===== src/rtl/dda_lane_scheduler.sv =====
// dda_lane_scheduler: shares ray-traversal jobs across NLANES dda_stepper lanes.
// Jobs are dispatched round-robin to free lanes, and results are collected
// round-robin into one registered output slot tagged with job tag and lane.
//
// Handshake semantics (all ports): a transfer happens on a rising edge where
// valid and ready are both high; valid never depends on ready, and ready here
// is computed from registered state plus the peer's valid/ready only.
module dda_lane_scheduler #(
    parameter int NLANES = 4,
    parameter int TAGW   = 8,
    localparam int RESW  = 29,
    localparam int LW    = $clog2(NLANES),
    localparam int CW    = $clog2(NLANES + 1)
) (
    input  logic                     clock,
    input  logic                     reset,
    input  logic                     job_valid,
    output logic                     job_ready,
    input  logic [TAGW-1:0]          job_tag,
    output logic [NLANES-1:0]        lane_load,
    output logic [NLANES-1:0]        lane_active,
    input  logic [NLANES-1:0]        lane_res_valid,
    output logic [NLANES-1:0]        lane_res_ready,
    input  logic [NLANES*RESW-1:0]   lane_res_data,
    output logic                     out_valid,
    input  logic                     out_ready,
    output logic [RESW-1:0]          out_data,
    output logic [TAGW-1:0]          out_tag,
    output logic [LW-1:0]            out_lane,
    output logic [CW-1:0]            inflight,
    output logic                     busy
);

    // Per-lane state: a lane is BUSY while active_q is set, FREE otherwise.
    logic [NLANES-1:0] active_q, active_d;
    logic [TAGW-1:0]   tag_q [NLANES];
    logic [TAGW-1:0]   tag_d [NLANES];
    logic [LW-1:0]     disp_ptr_q, disp_ptr_d;
    logic [LW-1:0]     res_ptr_q, res_ptr_d;
    logic              out_valid_q, out_valid_d;
    logic [RESW-1:0]   out_data_q, out_data_d;
    logic [TAGW-1:0]   out_tag_q, out_tag_d;
    logic [LW-1:0]     out_lane_q, out_lane_d;
    logic [CW-1:0]     inflight_q, inflight_d;

    logic              disp_found, accept;
    logic [LW-1:0]     disp_lane;
    logic              res_found, res_take, slot_open;
    logic [LW-1:0]     res_lane;
    logic [NLANES-1:0] eligible;
    logic [RESW-1:0]   res_data_sel;
    logic [TAGW-1:0]   res_tag_sel;

    // Lane index base+k with wrap at NLANES (NLANES need not be a power of two).
    function automatic logic [LW-1:0] lane_at(input logic [LW-1:0] base, input int k);
        logic [LW:0] s;
        s = {1'b0, base} + (LW+1)'(k);
        if (s >= (LW+1)'(NLANES)) s = s - (LW+1)'(NLANES);
        return s[LW-1:0];
    endfunction

    // Dispatch pick: first free lane scanning upward from disp_ptr.
    always_comb begin
        disp_found = 1'b0;
        disp_lane  = '0;
        for (int k = 0; k < NLANES; k++) begin
            if (!disp_found && !active_q[lane_at(disp_ptr_q, k)]) begin
                disp_found = 1'b1;
                disp_lane  = lane_at(disp_ptr_q, k);
            end
        end
    end

    // Result grant: first active lane with a result, scanning from res_ptr.
    always_comb begin
        eligible  = lane_res_valid & active_q;
        res_found = 1'b0;
        res_lane  = '0;
        for (int k = 0; k < NLANES; k++) begin
            if (!res_found && eligible[lane_at(res_ptr_q, k)]) begin
                res_found = 1'b1;
                res_lane  = lane_at(res_ptr_q, k);
            end
        end
    end

    // Mux the granted lane's result and stored tag.
    always_comb begin
        res_data_sel = '0;
        res_tag_sel  = '0;
        for (int i = 0; i < NLANES; i++) begin
            if (res_lane == LW'(i)) begin
                res_data_sel = lane_res_data[i*RESW +: RESW];
                res_tag_sel  = tag_q[i];
            end
        end
    end

    // Handshake outputs; job_ready comes from state only, no path from job_valid.
    always_comb begin
        job_ready      = |(~active_q);
        accept         = job_valid & job_ready;
        slot_open      = !out_valid_q | out_ready;
        res_take       = slot_open & res_found;
        lane_load      = accept   ? (NLANES'(1) << disp_lane) : '0;
        lane_res_ready = res_take ? (NLANES'(1) << res_lane)  : '0;
    end

    // Next-state: dispatch sets a lane, retire clears one; they never collide
    // because dispatch only targets lanes that are free at cycle start.
    always_comb begin
        active_d    = active_q;
        tag_d       = tag_q;
        disp_ptr_d  = disp_ptr_q;
        res_ptr_d   = res_ptr_q;
        out_valid_d = out_valid_q;
        out_data_d  = out_data_q;
        out_tag_d   = out_tag_q;
        out_lane_d  = out_lane_q;
        inflight_d  = inflight_q;
        if (accept) begin
            active_d[disp_lane] = 1'b1;
            tag_d[disp_lane]    = job_tag;
            disp_ptr_d          = lane_at(disp_lane, 1);
        end
        if (res_take) begin
            active_d[res_lane] = 1'b0;
            res_ptr_d          = lane_at(res_lane, 1);
            out_valid_d        = 1'b1;
            out_data_d         = res_data_sel;
            out_tag_d          = res_tag_sel;
            out_lane_d         = res_lane;
        end else if (out_ready) begin
            out_valid_d = 1'b0;
        end
        case ({accept, res_take})
            2'b10:   inflight_d = inflight_q + CW'(1);
            2'b01:   inflight_d = inflight_q - CW'(1);
            default: inflight_d = inflight_q;
        endcase
    end

    // State registers with asynchronous active-low clear.
    always_ff @(posedge clock or negedge reset) begin
        if (!reset) begin
            active_q    <= '0;
            for (int i = 0; i < NLANES; i++) tag_q[i] <= '0;
            disp_ptr_q  <= '0;
            res_ptr_q   <= '0;
            out_valid_q <= 1'b0;
            out_data_q  <= '0;
            out_tag_q   <= '0;
            out_lane_q  <= '0;
            inflight_q  <= '0;
        end else begin
            active_q    <= active_d;
            tag_q       <= tag_d;
            disp_ptr_q  <= disp_ptr_d;
            res_ptr_q   <= res_ptr_d;
            out_valid_q <= out_valid_d;
            out_data_q  <= out_data_d;
            out_tag_q   <= out_tag_d;
            out_lane_q  <= out_lane_d;
            inflight_q  <= inflight_d;
        end
    end

    // Registered outputs.
    always_comb begin
        lane_active = active_q;
        out_valid   = out_valid_q;
        out_data    = out_data_q;
        out_tag     = out_tag_q;
        out_lane    = out_lane_q;
        inflight    = inflight_q;
        busy        = (inflight_q != '0) | out_valid_q;
    end

endmodule


===== config.mk =====
export PLATFORM = asap7
export DESIGN_NAME = dda_lane_scheduler
export DESIGN_NICKNAME = d
export VERILOG_FILES = /design/src/rtl/dda_lane_scheduler.sv
export SDC_FILE = /design/constraint.sdc
export NUM_CORES = 1
export LEC_CHECK = 0
export BUFFER_PORTS_ARGS = -buffer_cell BUFx4_ASAP7_75t_R
export CORE_MARGIN = 1
export CORE_UTILIZATION = 50
export CORNER = TC
export CTS_CLUSTER_DIAMETER = 20
export CTS_CLUSTER_SIZE = 30
export DETAILED_ROUTE_END_ITERATION = 7
export PLACE_DENSITY = 0.79
export SLEW_MARGIN = 5
export SYNTH_ARGS = -nofsm -noshare
export SYNTH_HDL_FRONTEND = slang
export SYNTH_SLANG_ARGS = --single-unit
export TNS_END_PERCENT = 100

===== constraint.sdc =====
# times in ps, capacitances in fF
create_clock -name clock -period 404 [get_ports clock]
set_clock_uncertainty 20 [all_clocks]
set_input_delay 40.4 -clock clock [delete_from_list [all_inputs] [get_ports clock]]
set_output_delay 40.4 -clock clock [all_outputs]
set_load 5 [all_outputs]

### Word level (Yosys, flattened, before mapping)

Index checks and enable logic that the tools add are counted.

| operators by class | value |
|---|---|
| $add $sub $neg | 20 |
| order comparisons | 24 |
| equal/unequal tests | 5 |
| shift operators | 2 |
| mux-type cells | 63 |
| bitwise gates (word level) | 10 |
| reduce and logical (&&, ||, !) cells | 23 |

Operator list:

| kind | number |
|---|---|
| $mux 29 | 4 |
| $mux 8 | 5 |
| $mux 2 | 18 |
| $bwmux 32 | 1 |
| $lt 2x3->1 const B | 10 |
| $ge 3x3->1 const B | 9 |
| $sub 2x1->2 const B | 10 |
| $mux 1 | 19 |
| $bmux 1 s2 | 8 |
| $demux 8 s2 | 1 |
| $mux 4 | 4 |
| $add 2x1->3 const B | 4 |
| $add 2x2->3 const B | 4 |
| $logic_and 1x1->1 | 9 |
| $logic_not 1->1 | 9 |
| $and 4x4->4 | 2 |
| $not 4->4 | 2 |
| $shl 1x2->4 const A | 2 |
| $eq 2x2->1 const B | 3 |
| $ge 2x3->1 const B | 2 |
| $pmux 3 s2 | 1 |
| $demux 1 s2 | 2 |
| $eq 2x1->1 const B | 2 |
| $ge 2x1->1 const B | 2 |
| other kinds (11) | 14 |

| word-level totals | value |
|---|---|
| bits in registers | 83 |
| input port bits | 132 |
| output and inout port bits | 57 |
| word-level logic and storage cells | 159 |

### Longest topological paths before layout

| logic depth | value |
|---|---|
| depth in word-level cells | 22 |
| depth in mapped cells | 9 |
| mapped depth without buffers | 7 |

### Worst setup path after synthesis

Ideal clock, no wire load.

| timing path | value |
|---|---|
| kind | reg2out |
| start point | register active_q[3], in the netlist lane_active[3] |
| end point | output lane_res_ready[1] |
| data arrival time | 297.4 ps |
| required time | 343.6 ps |
| path slack | 46.2 ps |
| stages on the path, launching flop included | 8 |
| path buffers | 2 |
| cell sequence | DFFASRHQNx1 -> INVx3 -> AO22x1 -> OR3x1 -> OA21x2 -> BUFx3 -> BUFx2 -> AND3x1 |

| on the way | value |
|---|---|
| longest elaborated chain between the ends | 15 |
| elaborated cells between the ends (all ways) | 26 |
| those cells by class | shift: 1; mux: 17; bitwise: 2; reduce/logical: 6 |

Ends and longest elaborated chain:

| item | line | RTL |
|---|---|---|
| start: declaration | 35 | `logic [NLANES-1:0] active_q, active_d;` |
| start signal: assignment | 156 | `active_q <= active_d;` |
| $and 4x4->4 * | 76 | `eligible = lane_res_valid & active_q;` |
| $bmux 1 s2 | 80 | `if (!res_found && eligible[lane_at(res_ptr_q, k)]) begin` |
| $mux 1 (implied by the code) | 80 |  |
| $mux 1 | 80 |  |
| $logic_not 1->1 | 80 |  |
| $logic_and 1x1->1 | 80 |  |
| $mux 1 | 80 |  |
| $logic_not 1->1 | 80 |  |
| $logic_and 1x1->1 | 80 |  |
| $mux 1 | 80 |  |
| $logic_not 1->1 | 80 |  |
| $logic_and 1x1->1 | 80 |  |
| $mux 2 or $mux 1 (tied branches) | 80 |  |
| $shl 1x2->4 or $and 1x1->1 (tied branches) | 106, 104 |  |
| $mux 4 * | 106 | `lane_res_ready = res_take ? (NLANES'(1) << res_lane) : '0;` |
| end: declaration | 23 | `output logic [NLANES-1:0] lane_res_ready,` |

Every way passes the cells marked *; elsewhere a longest branch is shown, timed or not. The select of a mux whose other input is x is not followed.

### Worst setup path after layout

| timing path | value |
|---|---|
| start point | register active_q[2], in the netlist lane_active[2] |
| end point | output lane_load[2] |

| on the way | value |
|---|---|
| longest elaborated chain between the ends | 13 |
| elaborated cells between the ends (all ways) | 28 |
| those cells by class | shift: 1; mux: 16; bitwise: 2; reduce/logical: 9 |

Ends and longest elaborated chain:

| item | line | RTL |
|---|---|---|
| $bmux 1 s2 | 67 | `if (!disp_found && !active_q[lane_at(disp_ptr_q, k)]) begin` |
| $mux 1 (implied by the code) | 67 |  |
| $logic_not 1->1 | 67 |  |
| $logic_and 1x1->1 | 67 |  |
| $mux 1 | 67 |  |
| $logic_not 1->1 | 67 |  |
| $logic_and 1x1->1 | 67 |  |
| $mux 1 | 67 |  |
| $logic_not 1->1 | 67 |  |
| $logic_and 1x1->1 | 67 |  |
| $mux 2 | 67 |  |
| $shl 1x2->4 | 105 | `lane_load = accept ? (NLANES'(1) << disp_lane) : '0;` |
| $mux 4 * | 105 |  |
| end: declaration | 20 | `output logic [NLANES-1:0] lane_load,` |

Marked as above.

==> results.tsv <==
metric	value	unit
outcome	complete, no violations	
hold_viol	0	
clockBufferDepth	2	
slew_viol_final	0	
power_frac_clock	7.6	%
drv_cap	0	
clock-sinks	83	
yosysSeqAreaShare	43.6	%
period_needed	395	ps
fp-row-count	44	
via_per_inst	7.08	
dr_wl_m3	972	µm
setup_viol	0	
power	2.08	mW
slowest_stage	DFFASRHQNx1	
drc_errors	0	
cpPeakStageDelay	76	ps
syn_to_final_growth	43.3	%
synth_ff_type	DFFASRHQNx1	
m4_length	294	µm
power.leakage	79.4	nW
final_antenna_net_count	0	
nNetsFinal	955	
drt-total-wl	2060	µm
synth_area_leaders	DFFASRHQNx1 (44%), AND2x2 (9.3%), AO21x1 (5.5%), OA22x2 (5.0%), OA21x2 (4.1%)	
mappedNetlistArea	72.2	µm²
synth_top_cell_by_area	DFFASRHQNx1	
clock_latency	67	ps
synth_cells	506	
vias	6489	
htreeDepth	3	
wl_m2	705	µm
timing.final.crit_share	97.7	%
dr.pass1.iters	4	
setup.worst_path.end_class	primary output	
io_pins	189	
synth_commonest_cells	DFFASRHQNx1 (83), AND2x2 (77), INVx1 (51)	
place_hpwl	1420	µm
placed_area	95.7	µm²
critPathTopFamily	simple AND/OR/NAND/NOR gates	
crit_buf_inv	2	
p_int	1.22	mW
cp.required	344	ps
syn_area_per_cell	0.143	µm²
synth.distinct_cells	32	
cts_made_buffers	9	
pwr-share-seq	24.8	%
start_util	50.7	%
grt_pass1_wl	3070	µm
cp-start-kind	flop	
grt_start_max_net_pins	84	
worst_pin_slew	254	ps
fp.dieH	14.0	µm
wl_per_cell	2.24	µm
die_w	14.0	µm
design.core.area	142	µm²
p_switching	863	µW
grt_pass1_vias	5903	
relSlewSlack	20.6	%
ys_ff_latch	83	
cts_tree	done	
crit_type	reg -> out	
clk_pin_slew	28	ps
grt_usage	12.4	%
layout-drive-gt1-share	55.3	%
powerDensity	20100	nW/µm²
finalInstanceArea	103	µm²
root_buffer	BUFx4	
ir_worst_vdd	5270	µV
synth.most_common_cell	DFFASRHQNx1	
hold_path.class	in -> async	
crit_chain	BUFx3 > OR4x1 > NAND2x2 > NOR2x1 > AND2x4 > BUFx4	
antenna_cells	0	
async_flop_share	100	%
ys_warn_count	1	
die_area	196	µm²
fmax	2.53	GHz
synth_top_area_share	43.6	%
cp.arrival	334	ps
final_core_util	72.6	%
switching_share	41.5	%
dr.first_iter.drc_count	163	
p_comb_share	67.5	%
fill_cells	730	
port_buffers	188	
cp_max_fo	9	
gp_congestion	0.602	
grt_overflow	0	
[worst reg2reg max path: stages (launching register included)]
cell and delay (ps):
DFFASRHQNx1 80, INVx3 20, AND3x1 20, OA22x2 27
OA21x2 29, BUFx3 22, BUFx3 33, BUFx3 34
AND2x2 24, OA33x2 35, OA211x2 38
[state kept, by name, indices dropped and copies added (netlist names)]
signal and count:
tag_q 32, out_data 29, out_valid 1, inflight 3, out_tag 8, out_lane 2
res_ptr_q 2, lane_active 4, disp_ptr_q 2
[area by class of cell]
| class | instances | area [µm²] | share of cell area [%] |
|---|---|---|---|
| inverter | 55 | 2.57 | 2.48 |
| tap | 88 | 2.57 | 2.48 |
| clock buffer | 10 | 1.12 | 1.09 |
| timing repair buffer | 259 | 25.5 | 24.7 |
| multi-input combinational | 332 | 35.3 | 34.1 |
| sequential | 83 | 31.5 | 30.4 |
| tie | 83 | 3.63 | 3.51 |
| clock inverter | 6 | 1.27 | 1.23 |
[stage by stage]
| stage | setup TNS [ps] | cells | hold slack [ps] | setup WS (ps) |
|---|---|---|---|---|
| global route | -0.878 | 916 | 0.648 | -0.878 |
| detailed placement | 0 | 842 | 36.9 | 34.0 |
| global placement | 0 | 842 | 37.1 | 39.8 |
| floorplan | 0 | 588 | -0.763 | 46.2 |
| CTS | 0 | 893 | 2.01 | 0.297 |
| finish | 0 | 916 | 2.34 | 9.25 |
[final timing paths]
kind                                   start      endpoint  slack [ps]  cells after the start
setup / recovery              lane_active[2]  lane_load[2]           9                      6
hold / removal                         reset  out_data[14]           2                      3
setup reg to reg              lane_active[3]  out_data[12]          19                     10
hold reg to reg                   out_tag[1]    out_tag[1]          37                      1
max in group asynchronous              reset     tag_q[31]         282                      3
min in group clock         lane_res_data[50]  out_data[21]           5                      3
[routing by layer]
| layer | vias up | share of wire [%] | GRT usage, % |
|---|---|---|---|
| M1 | 2320 | - | - |
| M2 | 3462 | 34 | 28.1 |
| M3 | 602 | 47 | 24.8 |
| M4 | 105 | 14 | 3.72 |
| M5 | 0 | 4.0 | 3.86 |
| M6 | 0 | 0 | 0 |
| M7 | - | 0 | 0 |
[cells by family after synthesis]
kind of cell / Yosys count / share of synthesized area (%)
AOI/OAI and AO/OA: 165 / 27.0
xor gates and xnor gates: 6 / 1.33
buffers and inverters: 91 / 8.06
DFF: 83 / 43.6
other: 1 / 0.0606
and+or+nand+nor: 160 / 20.0
[power by group through the flow]
| stage | clock network [mW] | logic, mW | registers [mW] |
|---|---|---|---|
| 3_5_place_dp | 0 | 1.28 | 0.526 |
| 6_report | 0.159 | 1.40 | 0.516 |
| 5_1_grt | 0.168 | 1.45 | 0.522 |
| 4_1_cts | 0.160 | 1.34 | 0.516 |
| 2_1_floorplan | 0 | 1.04 | 0.513 |
| 3_3_place_gp | 0 | 1.27 | 0.523 |
[placed cells by master (no fill, tap or decap), drive strengths merged]
cell and n:
AO22 1, OR3 19, AND2 79, NAND2 15, OA33 15, AOI22 7, OA211 17, OR4 2
AND4 3, BUF 269, OAI21 3, TIEHI 83, XNOR2 4, NOR2 33, OA22 25, OA21 30
DFFASRHQN 83, AO221 18, AO21 45, INV 58, AND3 9, AOI21 2, CKINVDC 3, XOR2 2
AO32 1, OAI22 2
[what timing repair did]
item | CTS | global route
setup buffers | 14 | 19
cloned | 1 | 2
hold buffers | 20 | 2
setup endpoints to repair | 8 | 7
hold endpoints to repair | 79 | 2
gates resized for setup | 8 | 10
pin swaps | 3 | 7
Power figures use the tool's default switching activity.
